### config.mk
export PLATFORM = asap7
export DESIGN_NAME = count_display_flat
export DESIGN_NICKNAME = d
export VERILOG_FILES = /design/src/rtl/count_display_pkg.sv /design/src/rtl/count_display_if.sv /design/src/rtl/count_display_seg7_decode.sv /design/src/rtl/count_display.sv /design/src/flat_wrapper.sv
export SDC_FILE = /design/constraint.sdc
export NUM_CORES = 1
export LEC_CHECK = 0
export BUFFER_PORTS_ARGS = -buffer_cell BUFx4_ASAP7_75t_R
export CAP_MARGIN = 20
export CORE_MARGIN = 0.75
export CORE_UTILIZATION = 45
export CORNER = WC
export CTS_CLUSTER_DIAMETER = 50
export DETAILED_ROUTE_END_ITERATION = 10
export PLACE_DENSITY_LB_ADDON = 0.25
export SLEW_MARGIN = 10
export SYNTH_ARGS = -nofsm -noshare
export SYNTH_HDL_FRONTEND = slang
export SYNTH_HIERARCHICAL = 1
export SYNTH_MINIMUM_KEEP_SIZE = 0
export SYNTH_SLANG_ARGS = --single-unit
export TNS_END_PERCENT = 10
### constraint.sdc
# times in ps, capacitances in fF
create_clock -name clk -period 514 [get_ports clk]
set_clock_uncertainty 20 [all_clocks]
set_input_delay 102.8 -clock clk [delete_from_list [all_inputs] [get_ports clk]]
set_output_delay 102.8 -clock clk [all_outputs]
set_load 10 [all_outputs]
### src/rtl/count_display_pkg.sv
// Shared types and constants for the count_display block: FSM states,
// active-low seven-segment glyphs, anode patterns and a BCD adjust helper.
package count_display_pkg;

    typedef enum logic [1:0] {
        IDLE = 2'd0,
        CONV = 2'd1,
        DONE = 2'd2
    } state_t;

    localparam logic [6:0] SEG_0     = 7'h40;
    localparam logic [6:0] SEG_1     = 7'h79;
    localparam logic [6:0] SEG_2     = 7'h24;
    localparam logic [6:0] SEG_3     = 7'h30;
    localparam logic [6:0] SEG_4     = 7'h19;
    localparam logic [6:0] SEG_5     = 7'h12;
    localparam logic [6:0] SEG_6     = 7'h02;
    localparam logic [6:0] SEG_7     = 7'h78;
    localparam logic [6:0] SEG_8     = 7'h00;
    localparam logic [6:0] SEG_9     = 7'h10;
    localparam logic [6:0] SEG_U     = 7'h41;
    localparam logic [6:0] SEG_D     = 7'h21;
    localparam logic [6:0] SEG_BLANK = 7'h7F;

    localparam logic [3:0] AN_DIG0 = 4'b1110;
    localparam logic [3:0] AN_DIG1 = 4'b1101;
    localparam logic [3:0] AN_DIG2 = 4'b1011;
    localparam logic [3:0] AN_DIG3 = 4'b0111;
    localparam logic [3:0] AN_OFF  = 4'b1111;

    // Double-dabble correction: a nibble of 5 or more would overflow past 9 once doubled.
    function automatic logic [3:0] add3(input logic [3:0] n);
        return (n >= 4'd5) ? (n + 4'd3) : n;
    endfunction

endpackage

### src/rtl/count_display_if.sv
// Signal bundle between the counter side (master) and the display stage (slave).
// bcd_valid is a one-cycle strobe with no back-pressure: bcd is stable from that cycle until the next strobe.
interface count_display_if;
    import count_display_pkg::*;

    logic [7:0]  count;
    logic        direction;
    logic        pause;
    logic [3:0]  an;
    logic [6:0]  seg;
    logic        dp;
    logic [11:0] bcd;
    logic        bcd_valid;
    state_t      dbg_state;

    modport master (
        output count, direction, pause,
        input  an, seg, dp, bcd, bcd_valid, dbg_state
    );

    modport slave (
        input  count, direction, pause,
        output an, seg, dp, bcd, bcd_valid, dbg_state
    );

endinterface

### src/rtl/count_display_seg7_decode.sv
// Combinational BCD digit to active-low seven-segment pattern {g,f,e,d,c,b,a};
// non-decimal codes and the blank flag both give an unlit digit.
module seg7_decode
    import count_display_pkg::*;
(
    input  logic [3:0] i_bcd,
    input  logic       i_blank,
    output logic [6:0] o_seg
);

    always_comb begin
        o_seg = SEG_BLANK;
        if (!i_blank) begin
            case (i_bcd)
                4'd0:    o_seg = SEG_0;
                4'd1:    o_seg = SEG_1;
                4'd2:    o_seg = SEG_2;
                4'd3:    o_seg = SEG_3;
                4'd4:    o_seg = SEG_4;
                4'd5:    o_seg = SEG_5;
                4'd6:    o_seg = SEG_6;
                4'd7:    o_seg = SEG_7;
                4'd8:    o_seg = SEG_8;
                4'd9:    o_seg = SEG_9;
                default: o_seg = SEG_BLANK;
            endcase
        end
    end

endmodule

### src/rtl/count_display.sv
// Display stage: sequential double-dabble of count into BCD, then a 4-digit multiplexed scan.
// Define COUNT_DISPLAY_LZB_EN to blank leading zeros on the hundreds and tens digits.
module count_display
    import count_display_pkg::*;
#(
    parameter int REFRESH_DIV = 100000
) (
    input  logic            clk,
    input  logic            rst,
    count_display_if.slave  bus
);

    localparam int RW = (REFRESH_DIV > 2) ? $clog2(REFRESH_DIV) : 1;
    localparam logic [RW-1:0] REFRESH_MAX = RW'(REFRESH_DIV - 1);

    state_t      r_state;
    state_t      w_state_next;
    logic [7:0]  r_last_loaded;
    logic [7:0]  r_shift;
    logic [11:0] r_scratch;
    logic [2:0]  r_iter;
    logic [11:0] r_bcd;
    logic        r_bcd_valid;
    logic [11:0] w_adj;
    logic [19:0] w_shifted;

    assign w_adj     = {add3(r_scratch[11:8]), add3(r_scratch[7:4]), add3(r_scratch[3:0])};
    assign w_shifted = {w_adj[10:0], r_shift, 1'b0};

    always_comb begin
        w_state_next = r_state;
        case (r_state)
            IDLE:    if (bus.count != r_last_loaded) w_state_next = CONV;
            CONV:    if (r_iter == 3'd7) w_state_next = DONE;
            DONE:    w_state_next = IDLE;
            default: w_state_next = IDLE;
        endcase
    end

    always_ff @(posedge clk) begin
        if (!rst) begin
            r_state       <= IDLE;
            r_last_loaded <= 8'd0;
            r_shift       <= 8'd0;
            r_scratch     <= 12'd0;
            r_iter        <= 3'd0;
            r_bcd         <= 12'd0;
            r_bcd_valid   <= 1'b0;
        end else begin
            r_state     <= w_state_next;
            r_bcd_valid <= 1'b0;
            case (r_state)
                IDLE: begin
                    // Changes seen while busy are only picked up here, so only the newest value converts.
                    if (bus.count != r_last_loaded) begin
                        r_shift       <= bus.count;
                        r_last_loaded <= bus.count;
                        r_scratch     <= 12'd0;
                        r_iter        <= 3'd0;
                    end
                end
                CONV: begin
                    r_scratch <= w_shifted[19:8];
                    r_shift   <= w_shifted[7:0];
                    r_iter    <= r_iter + 3'd1;
                end
                DONE: begin
                    r_bcd       <= r_scratch;
                    r_bcd_valid <= 1'b1;
                end
                default: ;
            endcase
        end
    end

    logic [RW-1:0] r_refresh;
    logic [1:0]    r_sel;

    always_ff @(posedge clk) begin
        if (!rst) begin
            r_refresh <= '0;
            r_sel     <= 2'd0;
        end else if (r_refresh == REFRESH_MAX) begin
            r_refresh <= '0;
            r_sel     <= r_sel + 2'd1;
        end else begin
            r_refresh <= r_refresh + 1'b1;
        end
    end

    logic [3:0] w_nibble;
    logic       w_blank;
    logic [6:0] w_dec_seg;
    logic [6:0] w_seg_next;
    logic [3:0] w_an_next;
    logic       w_hund_zero;
    logic       w_tens_zero;

    assign w_hund_zero = (r_bcd[11:8] == 4'd0);
    assign w_tens_zero = (r_bcd[7:4] == 4'd0);

    always_comb begin
        w_nibble  = r_bcd[3:0];
        w_blank   = 1'b0;
        w_an_next = AN_DIG0;
        case (r_sel)
            2'd0: begin
                w_nibble  = r_bcd[3:0];
                w_an_next = AN_DIG0;
            end
            2'd1: begin
                w_nibble  = r_bcd[7:4];
                w_an_next = AN_DIG1;
`ifdef COUNT_DISPLAY_LZB_EN
                w_blank   = w_hund_zero && w_tens_zero;
`else
                w_blank   = 1'b0;
`endif
            end
            2'd2: begin
                w_nibble  = r_bcd[11:8];
                w_an_next = AN_DIG2;
`ifdef COUNT_DISPLAY_LZB_EN
                w_blank   = w_hund_zero;
`else
                w_blank   = 1'b0;
`endif
            end
            default: begin
                w_nibble  = 4'd0;
                w_an_next = AN_DIG3;
            end
        endcase
    end

    seg7_decode u_seg7_decode (
        .i_bcd   (w_nibble),
        .i_blank (w_blank),
        .o_seg   (w_dec_seg)
    );

    // Digit 3 carries the live direction glyph rather than a numeral.
    assign w_seg_next = (r_sel == 2'd3) ? (bus.direction ? SEG_U : SEG_D) : w_dec_seg;

    logic [3:0] r_an;
    logic [6:0] r_seg;
    logic       r_dp;

    always_ff @(posedge clk) begin
        if (!rst) begin
            r_an  <= AN_OFF;
            r_seg <= SEG_BLANK;
            r_dp  <= 1'b1;
        end else begin
            r_an  <= w_an_next;
            r_seg <= w_seg_next;
            r_dp  <= !((r_sel == 2'd3) && bus.pause);
        end
    end

    assign bus.an        = r_an;
    assign bus.seg       = r_seg;
    assign bus.dp        = r_dp;
    assign bus.bcd       = r_bcd;
    assign bus.bcd_valid = r_bcd_valid;
    assign bus.dbg_state = r_state;

endmodule
### src/flat_wrapper.sv
// flat-port wrapper written by rule: the top's interface ports become plain ports
module count_display_flat import count_display_pkg::*;
#(
    parameter int REFRESH_DIV = 100000
)
  (clk, rst, bus_count, bus_direction, bus_pause, bus_an, bus_seg, bus_dp, bus_bcd, bus_bcd_valid, bus_dbg_state);
  count_display_if bus_i ();
  input  logic clk;
  input  logic rst;
  input wire logic [$bits(bus_i.count)-1:0] bus_count;
  input wire logic [$bits(bus_i.direction)-1:0] bus_direction;
  input wire logic [$bits(bus_i.pause)-1:0] bus_pause;
  output wire logic [$bits(bus_i.an)-1:0] bus_an;
  output wire logic [$bits(bus_i.seg)-1:0] bus_seg;
  output wire logic [$bits(bus_i.dp)-1:0] bus_dp;
  output wire logic [$bits(bus_i.bcd)-1:0] bus_bcd;
  output wire logic [$bits(bus_i.bcd_valid)-1:0] bus_bcd_valid;
  output wire logic [$bits(bus_i.dbg_state)-1:0] bus_dbg_state;
  assign bus_i.count = bus_count;
  assign bus_i.direction = bus_direction;
  assign bus_i.pause = bus_pause;
  assign bus_an = bus_i.an;
  assign bus_seg = bus_i.seg;
  assign bus_dp = bus_i.dp;
  assign bus_bcd = bus_i.bcd;
  assign bus_bcd_valid = bus_i.bcd_valid;
  assign bus_dbg_state = bus_i.dbg_state;
  count_display #(.REFRESH_DIV(REFRESH_DIV)) u_core (.clk(clk), .rst(rst), .bus(bus_i));
endmodule
==> metrics.csv, run 1 <==
metric,value,unit
setup TNS,0,ps
grt total ovfl,0,
root buf cell,BUFx4,
CP max stage delay,88,ps
Core ar.,130,µm²
Post-Route WL,986,µm
# DRC,0,
cts bufs inserted,9,
crit start category,flip-flop,
Via density,6.71,
Tcrit/Tclk final,92.6,%
row cnt,42,
cell total after placement,559,
Worst-Margin Slew,223,ps
synthesized area,59.3,µm²
Worst slew margin,30.3,%
worst r2r path cells,10,
HPWL after detailed placement,708,µm
leak pwr,857,nW
post-cts gate resize count,0,
CTS H-tree lvls,3,
outcome,"complete, no violations",
Die W,13.0,µm
post-synth top area share,37.9,%
CP arrival,545,ps
worst-path cell chain,BUFx5 -> NAND2x1 -> OA21x2 -> AO21x1 -> NOR3x2 -> OR2x2 -> AO21x1 -> INVx1 -> OA211x2 -> INVx1,
Max Transition Viols Final,0,
Clock Latency Late Sink,94,ps
# IOs,39,
Initial Util,45.7,%
RSZ-0062 raised after global routing,false,
Worst R2R End,u_core/bus.seg[6]$_SDFF_PN1_,
"Distinct cells, synth",41,
CP bufs+invs,3,
cell taking the most area after synthesis,DFFHQNx1,
max_cap viols,0,
WL per Instance,1.71,µm
post-synthesis register bit count,77,
CTS tree,built,
full die area,168,µm²
Final Non-Filler Cells,575,
NumNets Final,498,
drt pass-1 iters,4,
CTS hold repair buffers,0,
Routed Antenna Nets,0,
CP required,583,ps
"Seq/Total Area, Yosys",37.9,%
routability congestion estimate,0.538,
Synth area leaders,"DFFHQNx1, AO21x1, NAND2x1",
share of layout cells above drive strength 1,37.1,%
largest net degree at the start of global routing,38,
Clock Pin Slew Worst Setup and Hold Paths,37,ps
Max clock buf depth,2,
"Async S/R FF share, synth",0,%
first-pass GRT wire length,1.61,mm
vias in the first global route,3577,
PD cells,4200,mW/mm²
fmax,2.10,GHz
clock sinks,77,
kind of critical path,reg -> reg,
Die Y-Extent,13.0,µm
CP endpoint kind,flip-flop,
min-delay worst type,in -> reg,
Peak VDD IR,1.52,mV
final core utilization,49.5,%
# Post-CTS Setup Buffers,0,
RR Startpoint,u_core/r_sel[1]$_SDFFE_PN0P_,
top_reg_cell synth,DFFHQNx1,
number of port buffers,38,
Final Hold Viols,0,
Initial DRC Count,67,
total number of vias,3858,
area grow syn2layout,8.36,%
Hold Crit Endpoint,u_core/bus.an[3]$_SDFF_PN1_,
"Max FO, Critical Path",17,
critical path's slowest cell,AO21x1,
Worst Min Path Start,rst,
Syn Area/Cell,0.126,µm²
Yosys Warn Count,34,
final setup fails,0,
Antenna diodes,0,
hold path depth,2,
Worst R2R Setup Slack,38,ps
overall routing resource usage,7.53,%
Synth Instances,469,
min Tclk post-route,476,ps
Worst path top cell family by delay,compound AO/OA/AOI/OAI gates,
flip-flops by register name, summed over array words and instances (netlist names):
| signal | flops |
|---|---|
| u_core/bus.bcd | 12 |
| u_core/r_sel | 2 |
| u_core/bus.dbg_state | 2 |
| u_core/r_last_loaded | 8 |
| u_core/r_shift | 8 |
| u_core/r_iter | 3 |
| u_core/bus.an | 4 |
| u_core/bus.dp | 1 |
| u_core/r_refresh | 17 |
| u_core/bus.bcd_valid | 1 |
| u_core/bus.seg | 7 |
| u_core/r_scratch | 12 |
logic make-up after synthesis:
| kind of cell | share of synthesized area [%] |
|---|---|
| and+or+nand+nor | 21.6 |
| AOI/OAI and AO/OA | 22.5 |
| buffers and inverters | 11.7 |
| DFF | 37.9 |
| xor gates and xnor gates | 6.25 |
| other | 0.0738 |
worst max-delay path by stage:
stage                                    startpoint                      endpoint  slack (ps)  cells after the start
finish                 u_core/r_sel[1]$_SDFFE_PN0P_  u_core/bus.seg[6]$_SDFF_PN1_          38                     10
global route           u_core/r_sel[1]$_SDFFE_PN0P_  u_core/bus.seg[5]$_SDFF_PN1_          22                     10
CTS                    u_core/r_sel[1]$_SDFFE_PN0P_  u_core/bus.seg[6]$_SDFF_PN1_          40                     10
detailed placement     u_core/r_sel[1]$_SDFFE_PN0P_  u_core/bus.seg[5]$_SDFF_PN1_          44                     10
global placement       u_core/r_sel[1]$_SDFFE_PN0P_  u_core/bus.seg[5]$_SDFF_PN1_          51                     10
floorplan           u_core/bus.bcd[11]$_SDFFE_PN0P_  u_core/bus.seg[6]$_SDFF_PN1_          26                      9
stage by stage:
| step | hold WS (ps) | area [µm²] | setup WS [ps] | power [W] |
|---|---|---|---|---|
| after floorplan | 61.0 | 59.5 | 26.2 | 0.000180 |
| after global placement | 63.7 | 62.5 | 50.7 | 0.000184 |
| after detailed placement | 63.9 | 62.5 | 43.6 | 0.000184 |
| after CTS | 30.8 | 64.3 | 39.7 | 0.000271 |
| after global routing | 28.1 | 64.3 | 21.6 | 0.000277 |
| final | 33.7 | 64.3 | 38.2 | 0.000270 |
layout make-up:
type                            count  area (µm²)
Fill cell                         675        65.6
Sequential cell                    77        22.5
Timing Repair Buffer               49        4.75
Clock inverter                      2       0.175
Clock buffer                       14        1.55
Inverter                           64        2.81
Tap cell                           84        2.45
Multi-Input combinational cell    280        29.8
Tie cell                            5       0.219
cell usage in the layout (no fill, tap or decap), types with 7 or more instances in the layout:
| cell type | Yosys | routed |
|---|---|---|
| DFFHQNx1 | 77 | 77 |
| INVx1 | 63 | 63 |
| BUFx4 | 0 | 47 |
| AO21x1 | 46 | 46 |
| NAND2x1 | 43 | 43 |
| OA211x2 | 31 | 31 |
| AND3x1 | 23 | 23 |
| AND2x2 | 19 | 19 |
| OA21x2 | 14 | 14 |
| XNOR2x2 | 12 | 12 |
| BUFx2 | 38 | 11 |
| OR3x1 | 11 | 11 |
| XOR2x2 | 10 | 10 |
| AO32x1 | 10 | 10 |
| OR2x4 | 8 | 8 |
| AND3x2 | 7 | 7 |
worst reg2reg max path, stage delays in order, from the launching register on:
cell	delay, ps
DFFHQNx1	78
BUFx5	54
NAND2x1	23
OA21x2	34
AO21x1	88
NOR3x2	42
OR2x2	42
AO21x1	33
INVx1	13
OA211x2	36
INVx1	12
routing by layer:
layer	wire length [µm]	track usage (%)
M6	0	0
M3	477	15.0
M4	65	2.72
M7	0	0
M5	22	2.27
M2	421	16.8
power by group:
group	switching, W	internal [W]	total, W
registers	0.00000321	0.000143	0.000146
logic	0.0000157	0.0000159	0.0000321
clock network	0.0000478	0.0000434	0.0000912
synth_stat cells (7+ instances only):
cell type / number
AND2x2: 19
INVx1: 63
OR2x4: 8
OA21x2: 14
OR3x1: 11
OA211x2: 31
XNOR2x2: 12
DFFHQNx1: 77
AO32x1: 10
BUFx2: 38
NAND2x1: 43
XOR2x2: 10
AND3x1: 23
AND3x2: 7
AO21x1: 46
Power figures use the tool's default switching activity.
==> run 2: changes to the inputs <==
==> constraint.sdc (replaced) <==
# times in ps, capacitances in fF
create_clock -name clk -period 514 [get_ports clk]
set_clock_uncertainty 20 [all_clocks]
set_input_delay 25.7 -clock clk [delete_from_list [all_inputs] [get_ports clk]]
set_output_delay 25.7 -clock clk [all_outputs]
set_load 10 [all_outputs]
==> run 2 against run 1 <==
Via count up 2.4%. Sequential share of layout area fell by 1.2 points. Utilization increased by 1.7 points. Critical endpoint is now u_core/bus.seg[5]$_SDFF_PN1_. Largest power group unchanged. Highest routed layer unchanged.
==> metrics.csv, run 2 (synthesis gave the netlist of run 1 again) <==
metric,value,unit
max_cap viols,0,
max reg flops,17,
Peak VDD IR,1.69,mV
Layout fillers,666,
# Post-CTS Setup Buffers,0,
crit start category,flip-flop,
Initial Util,45.7,%
row cnt,42,
routing usage on M4,2.00,%
Biggest register,u_core/r_refresh,
cts bufs inserted,9,
PD cells,4350,mW/mm²
number of port buffers,38,
largest net degree at the start of global routing,40,
grt total ovfl,0,
vias in the first global route,3785,
Worst R2R Setup Slack,31,ps
"commonest non-fill, non-tap cell in the layout",DFFHQNx1,
fmax,2.07,GHz
area grow syn2layout,12.1,%
CTS tree,built,
most used routing layer,M2,
Max Transition Viols Final,0,
CP arrival,558,ps
Tcrit/Tclk final,94.0,%
min-delay worst type,in -> reg,
Antenna diodes,0,
Area after DPL,62.6,µm²
min Tclk post-route,483,ps
clock sinks,77,
Clock Pin Slew Worst Setup and Hold Paths,36,ps
leak pwr,891,nW
Worst-Margin Slew,197,ps
Core ar.,130,µm²
outcome,"complete, no violations",
full die area,168,µm²
CTS H-tree lvls,3,
Max clock buf depth,2,
root buf cell,BUFx4,
Worst slew margin,38.6,%
overall routing resource usage,7.90,%
kind of critical path,reg -> reg,
# IOs,39,
# DRC,0,
CP required,589,ps
HPWL after detailed placement,714,µm
share of layout cells above drive strength 1,40.1,%
Via density,6.58,
Die W,13.0,µm
Clock Latency Late Sink,93,ps
routability congestion estimate,0.528,
Routed Antenna Nets,0,
WL per Instance,1.71,µm
Post-Route WL,1.03,mm
M3 GRT Util,16.4,%
Die Y-Extent,13.0,µm
final setup fails,0,
post-layout instance area,66.5,µm²
RSZ-0062 raised after global routing,false,
"Max FO, Critical Path",15,
most frequent cells in the layout,"DFFHQNx1, INVx1, BUFx4, AO21x1, NAND2x1",
Final Hold Viols,0,
drt pass-1 iters,3,
CP endpoint kind,flip-flop,
NumNets Final,523,
first-pass GRT wire length,1.69,mm
GR M2 Demand/Resource,17.1,%
Initial DRC Count,84,
total number of vias,3950,
setup TNS,0,ps
-- run 2: cell types whose count changed in the layout (fill, tap and decap cells not counted), sizes merged --
cell / previous run / this run
BUF: 63 / 87
INV: 66 / 67
-- run 2: cell type report --
cell class	instances	area, µm²	area share [%]
clock buffers	13	1.88	2.83
inverters	64	2.81	4.23
flip-flops and latches	77	22.5	33.8
clock inverters	3	0.248	0.373
repair buffers	74	6.58	9.89
tie cells	5	0.219	0.329
well taps	84	2.45	3.68
multi-input cells	280	29.8	44.9
-- run 2: power breakdown --
group          total (W)  switching (W)  internal (W)
clock network   0.000108      0.0000506     0.0000576
registers       0.000146     0.00000321      0.000143
logic          0.0000346      0.0000163     0.0000176
-- run 2: what timing repair did --
action | CTS | global route
endpoints found under the hold margin | 22 | 1
setup endpoints to repair | 0 | 0
gates resized for setup | 0 | 0
hold buffers | 23 | 1
-- run 2: critical path, cell delays in order (launching register included) --
cell	delay (ps)
DFFHQNx1	100
BUFx6f	47
NAND2x1	19
OA21x2	34
AO21x1	66
INVx2	43
AO21x1	40
AO221x1	43
OR2x2	37
AOI21x1	17
INVx1	17
-- run 2: per-stage QoR --
stage | total power (W) | hold WS, ps | setup slack (ps) | instances | util [%]
floorplan | 0.000180 | 27.3 | 26.2 | 473 | -
global placement | 0.000184 | 61.3 | 38.9 | 560 | 48.2
detailed placement | 0.000184 | 61.9 | 32.3 | 560 | 48.2
CTS | 0.000291 | 0.430 | 30.6 | 599 | 51.2
global route | 0.000297 | 1.79 | 6.70 | 600 | 51.2
finish | 0.000289 | 4.11 | 31.0 | 600 | 51.2
-- run 2: path summary, 6_finish.rpt --
check	start	end	cells past startpoint
setup / recovery	u_core/r_sel[1]$_SDFFE_PN0P_	u_core/bus.seg[5]$_SDFF_PN1_	10
hold / removal	bus_direction	u_core/bus.seg[5]$_SDFF_PN1_	6
setup reg to reg	u_core/r_sel[1]$_SDFFE_PN0P_	u_core/bus.seg[5]$_SDFF_PN1_	10
hold reg to reg	u_core/r_shift[3]$_SDFFE_PN0P_	u_core/r_shift[3]$_SDFFE_PN0P_	1
-- run 2: per-layer routing --
| metal | vias to the layer above | routed length [µm] |
|---|---|---|
| M5 | 0 | 27 |
| M7 | - | 0 |
| M3 | 152 | 509 |
| M1 | 1633 | - |
| M4 | 28 | 54 |
| M6 | 0 | 0 |
| M2 | 2137 | 436 |
==> run 3: changes to the inputs <==
--- a/config.mk
+++ b/config.mk
@@ -5,9 +5,10 @@
 export SDC_FILE = /design/constraint.sdc
 export NUM_CORES = 1
 export LEC_CHECK = 0
+export ABC_AREA = 1
 export BUFFER_PORTS_ARGS = -buffer_cell BUFx4_ASAP7_75t_R
 export CAP_MARGIN = 20
-export CORE_MARGIN = 0.75
+export CORE_MARGIN = 1
 export CORE_UTILIZATION = 45
 export CORNER = WC
 export CTS_CLUSTER_DIAMETER = 50
==> run 3 against run 2 <==
Combinational power is 23% higher. Clock power shrank 11%. Power shrank 1.5%. Maximum frequency fell by 2.1%. Largest cell class unchanged.
==> metrics.csv, run 3 <==
metric,value,unit
CTS hold repair buffers,14,
largest net degree at the start of global routing,27,
WL M3,530,µm
# IOs,39,
crit start category,flip-flop,
number of port buffers,38,
Synth area leaders,"DFFHQNx1, NOR2x1, AOI21x1",
cell taking the most area after synthesis,DFFHQNx1,
Top Layer Used,M5,
CP endpoint kind,flip-flop,
# Post-CTS Setup Buffers,0,
post-synth top area share,34.9,%
Die Y-Extent,14.0,µm
CTS tree,built,
row cnt,44,
min Tclk post-route,493,ps
Synth Instances,514,
max_cap viols,0,
overall routing resource usage,7.02,%
post-synthesis register bit count,77,
most frequent cells in the layout,"INVx1, DFFHQNx1, NOR2x1, BUFx4, NAND2x1",
full die area,195,µm²
WL per Instance,1.58,µm
CP arrival,566,ps
routed wl M4,53,µm
HPWL after detailed placement,771,µm
root buf cell,BUFx4,
post-cts gate resize count,0,
Max clock buf depth,2,
syn_nets,526,
Post-Route WL,1.03,mm
WL M2,408,µm
cts bufs inserted,9,
min-delay worst type,in -> reg,
first-pass GRT wire length,1.78,mm
Routed Antenna Nets,0,
post-place setup slack,25.8,ps
kind of critical path,reg -> reg,
Clock Pin Slew Worst Setup and Hold Paths,37,ps
share of layout cells above drive strength 1,26.7,%
Core ar.,142,µm²
NumNets Final,569,
clock sinks,77,
Clock Latency Late Sink,93,ps
outcome,"complete, no violations",
final setup fails,0,
fmax,2.03,GHz
Worst slew margin,55.2,%
max reg flops,17,
area grow syn2layout,11.9,%
"Distinct cells, synth",37,
post-layout instance area,72.1,µm²
Yosys Warn Count,34,
Initial Util,45.4,%
"Max FO, Critical Path",6,
"Seq/Total Area, Yosys",34.9,%
routability congestion estimate,0.556,
Worst-Margin Slew,143,ps
"commonest non-fill, non-tap cell in the layout",INVx1,
PD cells,3950,mW/mm²
drt pass-1 iters,4,
Syn Area/Cell,0.125,µm²
total number of vias,4050,
CTS H-tree lvls,3,
setup TNS,0,ps
Peak VDD IR,0.994,mV
top_reg_cell synth,DFFHQNx1,
PnR worst setup slack,20.7,ps
Commonest cells post-synth,"INVx1, DFFHQNx1, NOR2x1, NAND2x1, AOI21x1",
Layout fillers,714,
# DRC,0,
Tcrit/Tclk final,96.0,%
Fin Hold WS,6.89,ps
CP required,586,ps
"count leader, synth",INVx1,
Initial DRC Count,51,
synthesized area,64.4,µm²
Via density,6.23,
RSZ-0062 raised after global routing,false,
Antenna diodes,0,
vias in the first global route,3919,
grt total ovfl,0,
leak pwr,879,nW
Biggest register,u_core/r_refresh,
"Async S/R FF share, synth",0,%
Final Hold Viols,0,
Area after DPL,69.2,µm²
Die W,14.0,µm
Max Transition Viols Final,0,
-- run 3: cell count changes after synthesis, moves of 8 or more --
| cell | before | now |
|---|---|---|
| OAI21x1 | 5 | 28 |
| AND3x1 | 23 | 7 |
| AO21x1 | 46 | 23 |
| OR2x4 | 8 | 0 |
| INVx1 | 63 | 85 |
| NOR2x1 | 3 | 54 |
| XNOR2x2 | 12 | 4 |
| BUFx2 | 38 | 22 |
| NAND3x1 | 0 | 26 |
| AO32x1 | 10 | 0 |
| OA211x2 | 31 | 13 |
| AOI21x1 | 3 | 37 |
-- run 3: stage by stage --
step / util (%) / power [W] / std cells
2_1_floorplan: - / 0.000187 / 514
3_3_place_gp: 48.8 / 0.000193 / 620
3_5_place_dp: 48.8 / 0.000193 / 620
4_1_cts: 50.8 / 0.000287 / 650
5_1_grt: 50.8 / 0.000294 / 650
6_report: 50.8 / 0.000285 / 650
-- run 3: layer usage --
layer	track usage (%)	vias up
M1	-	1686
M2	15.1	2196
M3	14.5	136
M4	1.74	32
M5	2.73	0
M6	0	0
M7	0	-
-- run 3: final timing paths --
path              slack (ps)                          endpoint  cells past startpoint                            from
setup reg to reg          21      u_core/bus.seg[2]$_SDFF_PN1_                      9    u_core/r_sel[0]$_SDFFE_PN0P_
hold / removal             7      u_core/bus.seg[6]$_SDFF_PN1_                      4                   bus_direction
setup / recovery          21      u_core/bus.seg[2]$_SDFF_PN1_                      9    u_core/r_sel[0]$_SDFFE_PN0P_
hold reg to reg           81  u_core/r_scratch[0]$_SDFFE_PN0P_                      3  u_core/r_shift[7]$_SDFFE_PN0P_
-- run 3: worst max-delay path, stage by stage (launching register included) --
cell and delay, ps:
DFFHQNx1 106, INVx1 50, NOR2x1 44, AO221x1 70
INVx3 33, NAND2x2 16, AOI21x1 42, BUFx2 57
OAI21x1 21, AO21x1 32
-- run 3: final cells by class --
cell class	count	area, µm²	area share, %
clock buffers	15	1.75	2.43
clock inverters	1	0.102	0.142
inverters	89	4.02	5.58
multi-input cells	317	35.2	48.9
flip-flops and latches	77	22.5	31.2
well taps	88	2.57	3.56
tie cells	1	0.0437	0.0607
repair buffers	62	5.88	8.15
-- run 3: cell families (layout without fill, tap and decap cells) --
group | count (synthesis) | in the layout | share of synthesized area, %
AND/OR/NAND/NOR | 176 | 176 | 28.1
buffers and inverters | 119 | 167 | 10.3
AO/OA/AOI/OAI | 114 | 114 | 19.7
flip-flops | 77 | 77 | 34.9
XOR/XNOR | 27 | 27 | 6.91
other | 1 | 1 | 0.0679
-- run 3: report_power, final --
group           total, W  switching, W  internal [W]  leakage (nW)
Clock          0.0000959     0.0000478     0.0000480          31.7
Sequential      0.000146    0.00000317      0.000143           209
Combinational  0.0000427     0.0000243     0.0000177           638
